### src/rtl/fpu_pkg.sv
// Shared types for the FPU issue/hazard controller: pipeline depth,
// register index width, in-flight entry layout and issue FSM states.
package fpu_pkg;

  localparam int NSTAGE = 4;
  localparam int REG_W  = 5;

  typedef struct packed {
    logic             v;
    logic             wr;
    logic [REG_W-1:0] rd;
    logic [1:0]       lat;
  } entry_t;

  typedef enum logic [1:0] {
    IDLE     = 2'd0,
    DIV_WAIT = 2'd1,
    RELEASE  = 2'd2
  } state_t;

  localparam entry_t BUBBLE = '0;

  // idx is the zero-based stage index (stage k -> k-1).
  function automatic logic fwd_ok(entry_t e, logic [1:0] idx);
    return e.v & e.wr & (idx >= e.lat);
  endfunction

endpackage

### src/rtl/fpu_issue_ctrl_if.sv
// Issue-side bundle between FPU decode (master) and the issue controller (slave).
// Handshake: an instruction is accepted at a rising edge iff issue_valid and issue_ready are both high in that cycle.
interface fpu_issue_ctrl_if;
  import fpu_pkg::*;

  logic             issue_valid;
  logic [REG_W-1:0] issue_rd;
  logic             issue_wr;
  logic [1:0]       issue_lat;
  logic             issue_div;
  logic [REG_W-1:0] issue_rsa;
  logic [REG_W-1:0] issue_rsb;
  logic             use_a;
  logic             use_b;
  logic             div_done;
  logic             flush;
  logic             issue_ready;
  logic [REG_W-1:0] rdi_buf_1;
  logic [REG_W-1:0] rdi_buf_2;
  logic [REG_W-1:0] rdi_buf_3;
  logic [REG_W-1:0] rdi_buf_4;
  logic             legal_1;
  logic             legal_2;
  logic             legal_3;
  logic             legal_4;
  logic             div_busy;
  state_t           dbg_state;

  modport master (
    output issue_valid, issue_rd, issue_wr, issue_lat, issue_div,
           issue_rsa, issue_rsb, use_a, use_b, div_done, flush,
    input  issue_ready, rdi_buf_1, rdi_buf_2, rdi_buf_3, rdi_buf_4,
           legal_1, legal_2, legal_3, legal_4, div_busy, dbg_state
  );

  modport slave (
    input  issue_valid, issue_rd, issue_wr, issue_lat, issue_div,
           issue_rsa, issue_rsb, use_a, use_b, div_done, flush,
    output issue_ready, rdi_buf_1, rdi_buf_2, rdi_buf_3, rdi_buf_4,
           legal_1, legal_2, legal_3, legal_4, div_busy, dbg_state
  );

endinterface

### src/rtl/fpu_hazard_chk.sv
// Read-after-write check for one source register against the in-flight entries.
// Index 0 is stage1 (youngest); the youngest matching writer decides.
module fpu_hazard_chk
  import fpu_pkg::*;
(
  input  logic [REG_W-1:0]        src_i,
  input  logic                    use_i,
  input  entry_t [NSTAGE-1:0]     ent_i,
  output logic                    pending_o
);

  logic hit;

  // Scan oldest to youngest so a younger match overrides an older one.
  always_comb begin
    hit = 1'b0;
    for (int k = NSTAGE - 1; k >= 0; k--) begin
      if (ent_i[k].v && ent_i[k].wr && (ent_i[k].rd == src_i)) begin
        hit = (2'(k) < ent_i[k].lat);
      end
    end
    pending_o = hit & use_i;
  end

endmodule

### src/rtl/fpu_issue_ctrl.sv
// FPU issue controller: tracks in-flight destinations, stalls on unresolved
// RAW hazards and parks long-latency divides in stage1 until div_done.
module fpu_issue_ctrl
  import fpu_pkg::*;
(
  input  logic            clk,
  input  logic            rstn,
  fpu_issue_ctrl_if.slave bus
);

  entry_t [NSTAGE-1:0] ent_q, ent_d;
  state_t              state_q, state_d;
  entry_t              new_ent;
  entry_t              released;
  logic                pending_a, pending_b;
  logic                accept;

  fpu_hazard_chk u_chk_a (
    .src_i     (bus.issue_rsa),
    .use_i     (bus.use_a),
    .ent_i     (ent_q),
    .pending_o (pending_a)
  );

  fpu_hazard_chk u_chk_b (
    .src_i     (bus.issue_rsb),
    .use_i     (bus.use_b),
    .ent_i     (ent_q),
    .pending_o (pending_b)
  );

  assign bus.issue_ready = !pending_a && !pending_b && (state_q == IDLE) && !bus.flush;
  assign accept          = bus.issue_valid && bus.issue_ready;

  always_comb begin
    state_d      = state_q;
    ent_d        = ent_q;
    new_ent.v    = 1'b1;
    new_ent.wr   = bus.issue_wr;
    new_ent.rd   = bus.issue_rd;
    // A parked divide must never look forwardable while it waits.
    new_ent.lat  = bus.issue_div ? 2'd3 : bus.issue_lat;
    released     = ent_q[0];
    released.lat = 2'd0;
    case (state_q)
      IDLE: begin
        ent_d = {ent_q[NSTAGE-2:0], BUBBLE};
        if (accept) begin
          ent_d[0] = new_ent;
          if (bus.issue_div) state_d = DIV_WAIT;
        end
      end
      DIV_WAIT: begin
        ent_d = {ent_q[NSTAGE-2:1], BUBBLE, ent_q[0]};
        if (bus.div_done) state_d = RELEASE;
      end
      RELEASE: begin
        ent_d   = {ent_q[NSTAGE-2:1], released, BUBBLE};
        state_d = IDLE;
      end
      default: state_d = IDLE;
    endcase
    if (bus.flush) begin
      ent_d   = '0;
      state_d = IDLE;
    end
  end

  always_ff @(posedge clk or negedge rstn) begin
    if (!rstn) begin
      ent_q   <= '0;
      state_q <= IDLE;
    end else begin
      ent_q   <= ent_d;
      state_q <= state_d;
    end
  end

  assign bus.rdi_buf_1 = ent_q[0].v ? ent_q[0].rd : '0;
  assign bus.rdi_buf_2 = ent_q[1].v ? ent_q[1].rd : '0;
  assign bus.rdi_buf_3 = ent_q[2].v ? ent_q[2].rd : '0;
  assign bus.rdi_buf_4 = ent_q[3].v ? ent_q[3].rd : '0;
  assign bus.legal_1   = fwd_ok(ent_q[0], 2'd0);
  assign bus.legal_2   = fwd_ok(ent_q[1], 2'd1);
  assign bus.legal_3   = fwd_ok(ent_q[2], 2'd2);
  assign bus.legal_4   = fwd_ok(ent_q[3], 2'd3);
  assign bus.div_busy  = (state_q != IDLE);
  assign bus.dbg_state = state_q;

endmodule

### src/flat_wrapper.sv
// flat-port wrapper written by rule: the top's interface ports become plain ports
module fpu_issue_ctrl_flat import fpu_pkg::*;
  (clk, rstn, bus_issue_valid, bus_issue_rd, bus_issue_wr, bus_issue_lat, bus_issue_div, bus_issue_rsa, bus_issue_rsb, bus_use_a, bus_use_b, bus_div_done, bus_flush, bus_issue_ready, bus_rdi_buf_1, bus_rdi_buf_2, bus_rdi_buf_3, bus_rdi_buf_4, bus_legal_1, bus_legal_2, bus_legal_3, bus_legal_4, bus_div_busy, bus_dbg_state);
  fpu_issue_ctrl_if bus_i ();
  input  logic clk;
  input  logic rstn;
  input wire logic [$bits(bus_i.issue_valid)-1:0] bus_issue_valid;
  input wire logic [$bits(bus_i.issue_rd)-1:0] bus_issue_rd;
  input wire logic [$bits(bus_i.issue_wr)-1:0] bus_issue_wr;
  input wire logic [$bits(bus_i.issue_lat)-1:0] bus_issue_lat;
  input wire logic [$bits(bus_i.issue_div)-1:0] bus_issue_div;
  input wire logic [$bits(bus_i.issue_rsa)-1:0] bus_issue_rsa;
  input wire logic [$bits(bus_i.issue_rsb)-1:0] bus_issue_rsb;
  input wire logic [$bits(bus_i.use_a)-1:0] bus_use_a;
  input wire logic [$bits(bus_i.use_b)-1:0] bus_use_b;
  input wire logic [$bits(bus_i.div_done)-1:0] bus_div_done;
  input wire logic [$bits(bus_i.flush)-1:0] bus_flush;
  output wire logic [$bits(bus_i.issue_ready)-1:0] bus_issue_ready;
  output wire logic [$bits(bus_i.rdi_buf_1)-1:0] bus_rdi_buf_1;
  output wire logic [$bits(bus_i.rdi_buf_2)-1:0] bus_rdi_buf_2;
  output wire logic [$bits(bus_i.rdi_buf_3)-1:0] bus_rdi_buf_3;
  output wire logic [$bits(bus_i.rdi_buf_4)-1:0] bus_rdi_buf_4;
  output wire logic [$bits(bus_i.legal_1)-1:0] bus_legal_1;
  output wire logic [$bits(bus_i.legal_2)-1:0] bus_legal_2;
  output wire logic [$bits(bus_i.legal_3)-1:0] bus_legal_3;
  output wire logic [$bits(bus_i.legal_4)-1:0] bus_legal_4;
  output wire logic [$bits(bus_i.div_busy)-1:0] bus_div_busy;
  output wire logic [$bits(bus_i.dbg_state)-1:0] bus_dbg_state;
  assign bus_i.issue_valid = bus_issue_valid;
  assign bus_i.issue_rd = bus_issue_rd;
  assign bus_i.issue_wr = bus_issue_wr;
  assign bus_i.issue_lat = bus_issue_lat;
  assign bus_i.issue_div = bus_issue_div;
  assign bus_i.issue_rsa = bus_issue_rsa;
  assign bus_i.issue_rsb = bus_issue_rsb;
  assign bus_i.use_a = bus_use_a;
  assign bus_i.use_b = bus_use_b;
  assign bus_i.div_done = bus_div_done;
  assign bus_i.flush = bus_flush;
  assign bus_issue_ready = bus_i.issue_ready;
  assign bus_rdi_buf_1 = bus_i.rdi_buf_1;
  assign bus_rdi_buf_2 = bus_i.rdi_buf_2;
  assign bus_rdi_buf_3 = bus_i.rdi_buf_3;
  assign bus_rdi_buf_4 = bus_i.rdi_buf_4;
  assign bus_legal_1 = bus_i.legal_1;
  assign bus_legal_2 = bus_i.legal_2;
  assign bus_legal_3 = bus_i.legal_3;
  assign bus_legal_4 = bus_i.legal_4;
  assign bus_div_busy = bus_i.div_busy;
  assign bus_dbg_state = bus_i.dbg_state;
  fpu_issue_ctrl u_core (.clk(clk), .rstn(rstn), .bus(bus_i));
endmodule
### config.mk
export PLATFORM = ihp-sg13g2
export DESIGN_NAME = fpu_issue_ctrl_flat
export DESIGN_NICKNAME = d
export VERILOG_FILES = /design/src/rtl/fpu_pkg.sv /design/src/rtl/fpu_issue_ctrl_if.sv /design/src/rtl/fpu_hazard_chk.sv /design/src/rtl/fpu_issue_ctrl.sv /design/src/flat_wrapper.sv
export SDC_FILE = /design/constraint.sdc
export NUM_CORES = 1
export LEC_CHECK = 0
export CAP_MARGIN = 10
export CORE_MARGIN = 20
export CORE_UTILIZATION = 67
export CTS_CLUSTER_DIAMETER = 80
export CTS_CLUSTER_SIZE = 4
export DETAILED_ROUTE_END_ITERATION = 6
export DONT_BUFFER_PORTS = 1
export PLACE_DENSITY = 0.95
export SETUP_SLACK_MARGIN = 0.02
export SYNTH_ARGS = -nofsm -noshare
export SYNTH_HDL_FRONTEND = slang
export SYNTH_SLANG_ARGS = --single-unit
### constraint.sdc
create_clock -name clk -period 2.94 [get_ports clk]
set_clock_uncertainty 0.1 [all_clocks]
set_input_delay 0.147 -clock clk [delete_from_list [all_inputs] [get_ports clk]]
set_output_delay 0.147 -clock clk [all_outputs]
set_load 0.01 [all_outputs]
[Yosys cells after proc, flatten, opt, wreduce, memory -nomap -nowiden]
Cells that the tools add are included.
Operators by class
  reduce and logical (&&, ||, !) cells: 22
  mux-type cells: 19
  bitwise operators: 9
  order comparisons: 6
  eq/ne operators: 12
Operator list (number)
  $pmux W36 S3: 1
  $mux W36: 1
  $eq A5 B5 Y1: 6
  $mux W5: 4
  $logic_and A1 B1 Y1: 13
  $mux W2: 5
  $and A1 B1 Y1: 9
  $mux W9: 1
  $mux W1: 6
  $ne A3 B3 Y1 const B: 2
  $ge A1 B2 Y1 const A: 2
  $lt A1 B2 Y1 const A: 2
  $pmux W2 S2: 1
  $reduce_bool A4 Y1: 1
  $logic_not A1 Y1: 3
  $ne A3 B2 Y1 const B: 1
  $reduce_and A3 Y1: 1
  $reduce_bool A3 Y1: 1
  $eq A2 B1 Y1 const B: 1
  $eq A2 B2 Y1 const B: 1
  $ge A2 B2 Y1 const A: 1
  $logic_not A2 Y1: 1
  $lt A2 B2 Y1 const A: 1
  $ne A2 B2 Y1 const B: 1
  2 further kinds: 2
Storage, ports and cells
  bits of input ports: 26
  output and inout bits: 28
  word-level logic and storage cells: 84
  register bits: 36

[Depth between registers and ports, before layout]
Gate-level depths: netlist of run 1.
  word-level depth: 14
  depth in mapped cells: 7
  mapped depth without buffers: 6

[Hierarchy]
A second synthesis of run 1 with hierarchy kept.
Second synthesis, totals
  cells, all modules: 223
  area total of the unflattened synthesis: 3947.8 µm²
Modules (own cells, without submodules)
  fpu_issue_ctrl: cells an instance 167, seq. area each 1861.6 µm², instances 1, area an instance 3193.0 µm²
  fpu_hazard_chk: cells an instance 28, seq. area each 0.0 µm², instances 2, area an instance 377.4 µm²

[Worst setup path before layout of run 1]
No wires, ideal clock.
  path type: register -> register
  start point: register u_core.ent_q[13] (netlist name)
  end point: register u_core.state_q[0] (netlist: u_core.bus.dbg_state[0])
  cell stages (with the launch flop): 8
  period minus slack after synthesis: 1.252 ns
  buffers on the path: 1
  data required time: 2.723 ns
  arrival time: 1.035 ns
  setup slack: 1.688 ns
  cell sequence: dfrbpq_1 -> xor2_1 -> nor4_2 -> and2_1 -> o21ai_1 -> a221oi_1 -> buf_4 -> a21o_1
On the way
  word-level cells in the longest chain between the ends: 12
  elaborated cells on any way between the ends: 18
Ends and longest elaborated chain
  start: declaration: line fpu_issue_ctrl.sv:11  | entry_t [NSTAGE-1:0] ent_q, ent_d;
  start signal: assignment: line fpu_issue_ctrl.sv:74  | ent_q <= ent_d;
  $eq A5 B5 Y1: line fpu_hazard_chk.sv:18  | if (ent_i[k].v && ent_i[k].wr && (ent_i[k].rd == src_i)) begin
  $logic_and A1 B1 Y1: line fpu_hazard_chk.sv:18
  $mux W1 (2 in a row): line fpu_hazard_chk.sv:18
  $and A1 B1 Y1: line fpu_hazard_chk.sv:22  | pending_o = hit & use_i;
  $logic_not A1 Y1: line fpu_issue_ctrl.sv:32  | assign bus.issue_ready = !pending_a && !pending_b && (state_q == IDLE) && !bus.flush;
  $logic_and A1 B1 Y1 * (3 in a row): line fpu_issue_ctrl.sv:32
  $logic_and A1 B1 Y1 *: line fpu_issue_ctrl.sv:33  | assign accept = bus.issue_valid && bus.issue_ready;
  $ne A3 B2 Y1 (no line) *
  $reduce_and A3 Y1 (no line) *
  end signal: assignment: line fpu_issue_ctrl.sv:75  | state_q <= state_d;
  end: declaration: line fpu_issue_ctrl.sv:12  | state_t state_q, state_d;
Mark *: on every way between the ends. The rest lies on a longest branch, timed or not.
A chain may end at the register's enable or synchronous reset.

[Worst setup path in the final report of run 1]
  start point: register u_core.ent_q[6] (netlist name)
  end point: register u_core.ent_q[7] (netlist name)
On the way
  word-level cells in the longest chain between the ends: 12
  elaborated cells on any way between the ends: 17
Ends and longest elaborated chain
  $eq A5 B5 Y1: line fpu_hazard_chk.sv:18
  $logic_and A1 B1 Y1: line fpu_hazard_chk.sv:18
  $mux W1: line fpu_hazard_chk.sv:18
  $and A1 B1 Y1: line fpu_hazard_chk.sv:22
  $logic_not A1 Y1: line fpu_issue_ctrl.sv:32
  $logic_and A1 B1 Y1 * (3 in a row): line fpu_issue_ctrl.sv:32
  $logic_and A1 B1 Y1 *: line fpu_issue_ctrl.sv:33
  $mux W9 *: line fpu_issue_ctrl.sv:48  | if (accept) begin
  $pmux W36 S3 *: line fpu_issue_ctrl.sv:45  | case (state_q)
  $mux W36 *: line fpu_issue_ctrl.sv:63  | if (bus.flush) begin
Mark *: on every way between the ends. The rest lies on a longest branch, timed or not. The select of a mux whose other input is x is not followed.

==> metrics.md, run 1 <==
| Metric | Value |
|---|---|
| Leak | 100 nW |
| Nets | 286 |
| Metal2 WL | 4020 µm |
| Period utilization | 58.4% |
| Area Overhead vs Synth | 10.1% |
| CP Max Fanout | 6 |
| GPL Wtd Cong | 0.534 |
| HP Class | input port to flop |
| All-Layer GR Usage | 8.05% |
| MaxCap Viol Count | 0 |
| Die Y-Extent | 115 µm |
| Slew Limit Fails | 0 |
| RSZ-0062 raised after global routing | no |
| Top post-synthesis cells by area | dfrbpq_1 47%, xor2_1 11%, and2_1 8.8% |
| Critical Path RT | 2.95 ns |
| TritonCTS clock tree | built |
| WL Metal3 | 3230 µm |
| Die width | 115 µm |
| DRT antenna net count | 0 |
| Slew headroom | 85.7% |
| Critical setup path kind | flop to flop |
| Commonest cells post-synth | 36 x and2_1, 36 x dfrbpq_1, 28 x xor2_1, 20 x nand2_1, 18 x o21ai_1 |
| Flops & latches, synth | 36 |
| Tap Count | 0 |
| Fillers | 222 |
| Die area | 13100 µm² |
| Vias | 1615 |
| Avg Inst Size Synth | 16.3 µm² |
| GRT overflow | 0 |
| Initial antenna violation count | 0 |
| Power density over cell area | 241 nW/µm² |
| Drt drc | 0 |
| DR WL Metal4 | 172 µm |
| Clock Latency Late Sink | 0.22 ns |
| Yosys cell types | 24 |
| Hold_buf cts | 10 |
| Vias in the first global route | 1594 |
| Drt wl/cell | 28.3 µm |
| DR pass1 iterations | 4 |
| CORE AREA | 5310 µm² |
| First-pass GRT wire length | 11000 µm |
| Max-fanout violation count | 0 |
| Final worst path period need | 1.72 ns |
| Starting density of the core | 70.1% |
| IO Count | 54 |
| # rows | 19 |
| Iter 0 DRT Violations | 111 |
| Syn_nets | 255 |
| Share of layout cells above drive strength 1 | 5.73% |
| VDD IR max | 1.67 mV |
| Final setup TNS | 0 ns |
| Ys flop type | dfrbpq_1 |
| CTS clk-pin slew, worst paths | 0.04 ns |
| H-tree levels | 3 |
| Largest net degree at the start of global routing | 37 |
| Top cell type's share of synthesized area | 47.4% |
| Post-Synthesis Cell Area | 3720 µm² |
| Root Buffer | buf_4 |
| DP Cell Count | 229 |
| Outcome | finished clean |
| Post-CTS sizing | 0 |
| Worst setup EP type | flop |
| Final setup vio count | 0 |
| Largest area contributor in the netlist | dfrbpq_1 |
| Port Buffer Count | 0 |
| Sequential area share after synthesis | 47.4% |
| Uppermost layer routed | Metal4 |
| Syn Inst Count | 229 |
| Ant diodes | 0 |
| Hpwl dp | 5430 µm |
| Setup crit start kind | flop |
| Routed wire length | 7420 µm |
| Total number of yosys warnings | 1 |
| Cell Count, Final, Fillers Out | 262 |
| Clk buf depth | 2 |
| Final hold violations | 0 |
| Cts bufs inserted | 9 |
| Worst-margin pin slew | 0.358 ns |
| Vias/cell | 6.16 |
| Max Fclk | 583 MHz |
| Setup bufs post-CTS | 0 |
| Arr. time, crit path | 1.72 ns |
| Clock sink count | 36 |
==> layer usage <==
metal	global-route usage, %	up-vias
Metal2	21.6	732
Metal5	0	-
Metal4	0	0
Metal3	11.8	29
Metal1	-	854
==> cell type report <==
type | count | area, µm² | area share [%]
inverters | 4 | 21.8 | 0.531
flip-flops and latches | 36 | 1760 | 43.0
repair buffers | 29 | 301 | 7.35
clock inverters | 4 | 21.8 | 0.531
clock buffers | 9 | 131 | 3.19
multi-input cells | 180 | 1860 | 45.3
==> worst max-delay path, stage by stage, from the launching register on <==
cell and delay [ns]:
dfrbpq_1 0.23, xor2_1 0.13, nor4_2 0.22, nand3_1 0.13
and2_1 0.12, a221oi_1 0.33, buf_1 0.21, a21o_1 0.13
==> power breakdown <==
group          internal (W)  switching [W]  total (W)
Sequential         0.000680      0.0000119   0.000692
Combinational     0.0000352      0.0000339  0.0000692
Clock              0.000116       0.000111   0.000227
Total              0.000831       0.000157   0.000988
==> logic make-up (layout without fill, tap and decap cells) <==
family	after synthesis	in the layout	synth area share, %
AO/OA/AOI/OAI	42	42	11.9
buffers and inverters	13	46	2.68
AND/OR/NAND/NOR	108	108	26.3
XOR/XNOR	30	30	11.7
flip-flops	36	36	47.4
==> flip-flops by register name, indices dropped and copies added, names as in the netlist <==
| name | flops |
|---|---|
| u_core.ent_q | 34 |
| u_core.bus.dbg_state | 2 |
==> worst paths after layout <==
kind                                  start  slack, ns  cells after the start          endpoint
setup / recovery            u_core.ent_q[6]       1.22                      7   u_core.ent_q[7]
min in group asynchronous              rstn       0.59                      2   u_core.ent_q[9]
hold / removal             bus_issue_lat[1]       0.03                      2   u_core.ent_q[1]
setup reg to reg            u_core.ent_q[6]       1.22                      7   u_core.ent_q[7]
hold reg to reg            u_core.ent_q[34]       0.18                      2  u_core.ent_q[34]
max in group asynchronous              rstn       1.85                      3  u_core.ent_q[29]
==> metrics by stage <==
stage               instance area [µm²]  hold WS (ns)  utilization, %  power [W]  setup WS, ns
global route                       4100       0.00232            77.2    0.00102          1.08
CTS                                4020        0.0187            75.8   0.000990          1.30
global placement                   3710         0.116            69.9   0.000745          1.37
detailed placement                 3710         0.116            69.9   0.000747          1.31
finish                             4100        0.0252            77.2   0.000988          1.22
floorplan                          3720         0.134               -   0.000740          1.69
==> cells in the final DEF (no fill, tap or decap), drive strengths merged, types with 12 or more instances in the layout <==
cell type   n
and2       36
dfrbpq     36
xor2       28
buf        28
nand2      20
o21ai      18
nand2b     17
nor2       17
a22oi      12
Power figures use the tool's default switching activity.
==> run 2, diff against run 1 <==
--- a/config.mk
+++ b/config.mk
@@ -7,12 +7,12 @@
 export LEC_CHECK = 0
 export CAP_MARGIN = 10
 export CORE_MARGIN = 20
-export CORE_UTILIZATION = 67
+export CORE_UTILIZATION = 62
 export CTS_CLUSTER_DIAMETER = 80
 export CTS_CLUSTER_SIZE = 4
 export DETAILED_ROUTE_END_ITERATION = 6
 export DONT_BUFFER_PORTS = 1
-export PLACE_DENSITY = 0.95
+export PLACE_DENSITY = 0.91
 export SETUP_SLACK_MARGIN = 0.02
 export SYNTH_ARGS = -nofsm -noshare
 export SYNTH_HDL_FRONTEND = slang
==> constraint.sdc (replaced) <==
create_clock -name clk -period 1.7 [get_ports clk]
set_clock_uncertainty 0.1 [all_clocks]
set_input_delay 0.085 -clock clk [delete_from_list [all_inputs] [get_ports clk]]
set_output_delay 0.085 -clock clk [all_outputs]
set_load 0.01 [all_outputs]
==> metrics.md, run 2 (synthesized netlist as in run 1, its figures left out) <==
| Metric | Value |
|---|---|
| Area Overhead vs Synth | 11.2% |
| Nets | 289 |
| CP Max Fanout | 8 |
| VDD IR max | 4.23 mV |
| TritonCTS clock tree | built |
| Worst setup EP type | flop |
| Hold Crit Depth | 4 |
| Critical Path RT | 1.70 ns |
| IO Count | 54 |
| Leak | 110 nW |
| Register Area | 1760 µm² |
| Die width | 117 µm |
| RSZ-0062 raised after global routing | no |
| Final setup TNS | 0 ns |
| DR WL Metal4 | 170 µm |
| DP Cell Count | 231 |
| Die area | 13800 µm² |
| H-tree levels | 3 |
| Post-CTS sizing | 0 |
| Port Buffer Count | 0 |
| Setup bufs post-CTS | 0 |
| CTS clk-pin slew, worst paths | 0.04 ns |
| Worst reg2reg path depth | 7 |
| Largest register FFs | 34 |
| Metal2 WL | 3880 µm |
| Clock Latency Late Sink | 0.22 ns |
| Drt wl/cell | 27.7 µm |
| Die Y-Extent | 117 µm |
| Largest register by flop count | u_core.ent_q |
| All-Layer GR Usage | 7.26% |
| Max Fclk | 650 MHz |
| Iter 0 DRT Violations | 95 |
| Cell internal pwr | 0.00144 W |
| MaxCap Viol Count | 0 |
| Hpwl dp | 5390 µm |
| Root Buffer | buf_4 |
| Critical setup path kind | input port to flop |
| Vias/cell | 6.26 |
| Final hold violations | 0 |
| Worst-margin pin slew | 0.235 ns |
| Fillers | 248 |
| Setup crit start kind | input port |
| Part of the power in registers | 70.0% |
| DR pass1 iterations | 4 |
| Tap Count | 0 |
| Clock sink count | 36 |
| Comb pwr share | 7.1% |
| Drt drc | 0 |
| GRT overflow | 0 |
| Uppermost layer routed | Metal4 |
| Slew Limit Fails | 0 |
| WL Metal3 | 3280 µm |
| Total power | 0.00171 W |
| Ant diodes | 0 |
| Outcome | finished clean |
| HP Class | input port to flop |
| Period utilization | 90.5% |
| Most frequent cells in the layout | 36 x and2_1, 36 x dfrbpq_1, 28 x xor2_1 |
| Net Switching | 0.000270 W |
| Cts bufs inserted | 9 |
| Routed wire length | 7330 µm |
| Clock network power share | 22.9% |
| Slew headroom | 90.6% |
| Final worst path period need | 1.54 ns |
| Largest net degree at the start of global routing | 37 |
| Power density over cell area | 413 nW/µm² |
| Cell Count, Final, Fillers Out | 265 |
| Arr. time, crit path | 1.54 ns |
| Clk buf depth | 2 |
| Share of layout cells above drive strength 1 | 6.04% |
| # rows | 19 |
| Initial antenna violation count | 0 |
| DRT antenna net count | 0 |
| Final setup vio count | 0 |
| Max-fanout violation count | 0 |
| Vias in the first global route | 1623 |
| Vias | 1658 |
| Starting density of the core | 67.0% |
| Hold_buf cts | 12 |
| First-pass GRT wire length | 10900 µm |
| GPL Wtd Cong | 0.519 |
| Multi-input combinational cell area | 1860 µm² |
| Switching share of total power | 15.8% |
| CORE AREA | 5550 µm² |
[run 2: cell count changes in the layout (fill, tap and decap cells not counted)]
cell / before / now
dlygate4sd3_1: 10 / 12
buf_2: 0 / 1
[run 2: final timing paths]
kind	startpoint	end	slack [ns]
setup reg to reg	u_core.ent_q[4]	u_core.ent_q[7]	0.20
max in group asynchronous	rstn	u_core.ent_q[19]	0.62
setup / recovery	bus_flush	u_core.ent_q[7]	0.16
hold / removal	bus_issue_valid	u_core.ent_q[6]	0.12
min in group asynchronous	rstn	u_core.ent_q[23]	0.52
hold reg to reg	u_core.ent_q[33]	u_core.ent_q[33]	0.19
[run 2: routing by layer]
metal,vias to the layer above,global-route usage (%)
Metal4,0,0
Metal5,-,0
Metal1,862,-
Metal2,766,19.1
Metal3,30,11.0
[run 2: cell type report]
type                    count  area share [%]
clock buffers               9            3.16
clock inverters             4           0.526
inverters                   4           0.526
multi-input cells         180            44.9
flip-flops and latches     36            42.6
repair buffers             32            8.29
[run 2: worst max-delay path, cell delays in order]
cell and delay (ns):
dlygate4sd3_1 0.41, buf_1 0.14, buf_1 0.16, nor2_1 0.16
nand2_1 0.11, a221oi_1 0.15, buf_1 0.18, a21o_1 0.14
[run 2: stage by stage]
stage | util, % | worst slack (ns) | hold WS, ns | cell area, µm²
final | 74.6 | 0.162 | 0.118 | 4140
after global routing | 74.6 | 0.0958 | 0.100 | 4140
after CTS | 73.4 | 0.209 | 0.107 | 4070
after detailed placement | 67.1 | 0.236 | 0.0541 | 3720
after global placement | 67.1 | 0.290 | 0.0533 | 3720
after floorplan | - | 0.448 | 0.0716 | 3720
[run 2: power groups by stage]
| stage | Combinational, W | Clock, W | Sequential [W] |
|---|---|---|---|
| 2_1_floorplan | 0.0000737 | 0 | 0.00121 |
| 3_3_place_gp | 0.0000799 | 0 | 0.00121 |
| 3_5_place_dp | 0.0000823 | 0 | 0.00121 |
| 4_1_cts | 0.000115 | 0.000400 | 0.00120 |
| 5_1_grt | 0.000132 | 0.000430 | 0.00120 |
| 6_report | 0.000122 | 0.000392 | 0.00120 |
==> run 3, diff against run 2 <==
--- a/config.mk
+++ b/config.mk
@@ -9,10 +9,11 @@
 export CORE_MARGIN = 20
 export CORE_UTILIZATION = 62
 export CTS_CLUSTER_DIAMETER = 80
-export CTS_CLUSTER_SIZE = 4
+export CTS_CLUSTER_SIZE = 5
 export DETAILED_ROUTE_END_ITERATION = 6
 export DONT_BUFFER_PORTS = 1
 export PLACE_DENSITY = 0.91
+export REMOVE_ABC_BUFFERS = 1
 export SETUP_SLACK_MARGIN = 0.02
 export SYNTH_ARGS = -nofsm -noshare
 export SYNTH_HDL_FRONTEND = slang
==> metrics.md, run 3 (synthesized netlist as in run 1, its figures left out) <==
| Metric | Value |
|---|---|
| Multi-input combinational cell area | 1860 µm² |
| H-tree levels | 3 |
| Drt wl/cell | 28.3 µm |
| Nets | 292 |
| Vias/cell | 6.09 |
| Largest net degree at the start of global routing | 37 |
| All-Layer GR Usage | 7.49% |
| First-pass GRT wire length | 11200 µm |
| Die Y-Extent | 117 µm |
| CORE AREA | 5550 µm² |
| Hpwl dp | 5370 µm |
| Tap Count | 0 |
| VDD IR max | 2.99 mV |
| Clock network power share | 22.8% |
| Worst hold margin | 0.0779 ns |
| Port Buffer Count | 0 |
| Worst-margin pin slew | 0.215 ns |
| TritonCTS clock tree | built |
| Die width | 117 µm |
| Critical setup path kind | flop to flop |
| Final hold violations | 0 |
| Final worst path period need | 1.50 ns |
| Comb pwr share | 7.2% |
| Slew headroom | 91.4% |
| Final setup vio count | 0 |
| Part of the power in registers | 70.0% |
| Final setup TNS | 0 ns |
| Setup crit start kind | flop |
| Max-fanout violation count | 0 |
| Clock Latency Late Sink | 0.22 ns |
| Die area | 13800 µm² |
| Power density over cell area | 411 nW/µm² |
| Arr. time, crit path | 1.51 ns |
| Drt drc | 0 |
| IO Count | 54 |
| Most frequent cells in the layout | 36 x and2_1, 36 x dfrbpq_1, 28 x xor2_1 |
| Share of layout cells above drive strength 1 | 5.97% |
| Switching share of total power | 15.7% |
| Outcome | finished clean |
| CP Max Fanout | 7 |
| Cell internal pwr | 0.00144 W |
| Iter 0 DRT Violations | 93 |
| Vias in the first global route | 1634 |
| Fillers | 251 |
| Register Area | 1760 µm² |
| Routed wire length | 7580 µm |
| Leak | 110 nW |
| Worst setup EP type | flop |
| HP Class | input port to flop |
| DRT antenna net count | 0 |
| Setup bufs post-CTS | 0 |
| Slew Limit Fails | 0 |
| Largest register by flop count | u_core.ent_q |
| Max Fclk | 665 MHz |
| Ant diodes | 0 |
| CTS clk-pin slew, worst paths | 0.04 ns |
| Area Overhead vs Synth | 11.8% |
| # rows | 19 |
| RSZ-0062 raised after global routing | no |
| Clk buf depth | 2 |
| Largest register FFs | 34 |
| Clock sink count | 36 |
| DR pass1 iterations | 4 |
| GRT overflow | 0 |
| Net Switching | 0.000269 W |
| Starting density of the core | 67.0% |
| Vias | 1633 |
| Root Buffer | buf_4 |
| Cts bufs inserted | 9 |
| Critical Path RT | 1.71 ns |
| MaxCap Viol Count | 0 |
| Period utilization | 88.4% |
| Initial antenna violation count | 0 |
| GPL Wtd Cong | 0.530 |
[run 3: power groups by stage]
stage	combinational, W	clock (W)	sequential (W)
2_1_floorplan	0.0000682	0	0.00121
3_3_place_gp	0.0000804	0	0.00121
3_5_place_dp	0.0000819	0	0.00121
4_1_cts	0.000115	0.000399	0.00120
5_1_grt	0.000134	0.000434	0.00120
6_report	0.000123	0.000390	0.00120
[run 3: worst max-delay path: stages (launching register included)]
cell,delay [ns]
dfrbpq_1,0.23
xor2_1,0.13
nor4_2,0.18
and2_1,0.13
o21ai_1,0.09
a221oi_1,0.23
buf_2,0.18
a21o_1,0.13
[run 3: final timing paths]
kind                                  startpoint                       to  slack (ns)  depth (start not counted)
worst max register to register  u_core.ent_q[13]          u_core.ent_q[3]        0.20                          7
worst min register to register  u_core.ent_q[33]         u_core.ent_q[33]        0.19                          2
worst min-delay path             bus_issue_valid          u_core.ent_q[8]        0.08                          4
max in group asynchronous                   rstn  u_core.bus.dbg_state[0]        0.74                          3
worst max-delay path            u_core.ent_q[13]          u_core.ent_q[3]        0.20                          7
min in group asynchronous                   rstn         u_core.ent_q[35]        0.48                          2
[run 3: through the flow]
stage	cell area (µm²)	total power (W)	std cells	util, %	worst slack, ns
floorplan	3640	0.00127	220	-	0.275
global placement	3730	0.00129	232	67.2	0.252
detailed placement	3730	0.00129	232	67.2	0.198
CTS	4080	0.00171	257	73.5	0.184
global route	4160	0.00177	268	75.0	0.0704
finish	4160	0.00171	268	75.0	0.197
[run 3: cell type report]
type	count	area share, %
Multi-Input combinational cell	180	44.7
Sequential cell	36	42.4
Timing Repair Buffer	35	8.77
Clock buffer	9	3.14
Clock inverter	4	0.523
Inverter	4	0.523
[run 3: timing repair]
item	CTS	global route
resized for setup	0	1
setup endpoints to repair	0	2
endpoints found under the hold margin	71	0
hold buffers	12	0
[run 3: metal layers]
layer	routed length, µm	global-route usage (%)
Metal4	183	0.103
Metal5	0	0
Metal2	4140	19.4
Metal3	3260	11.5
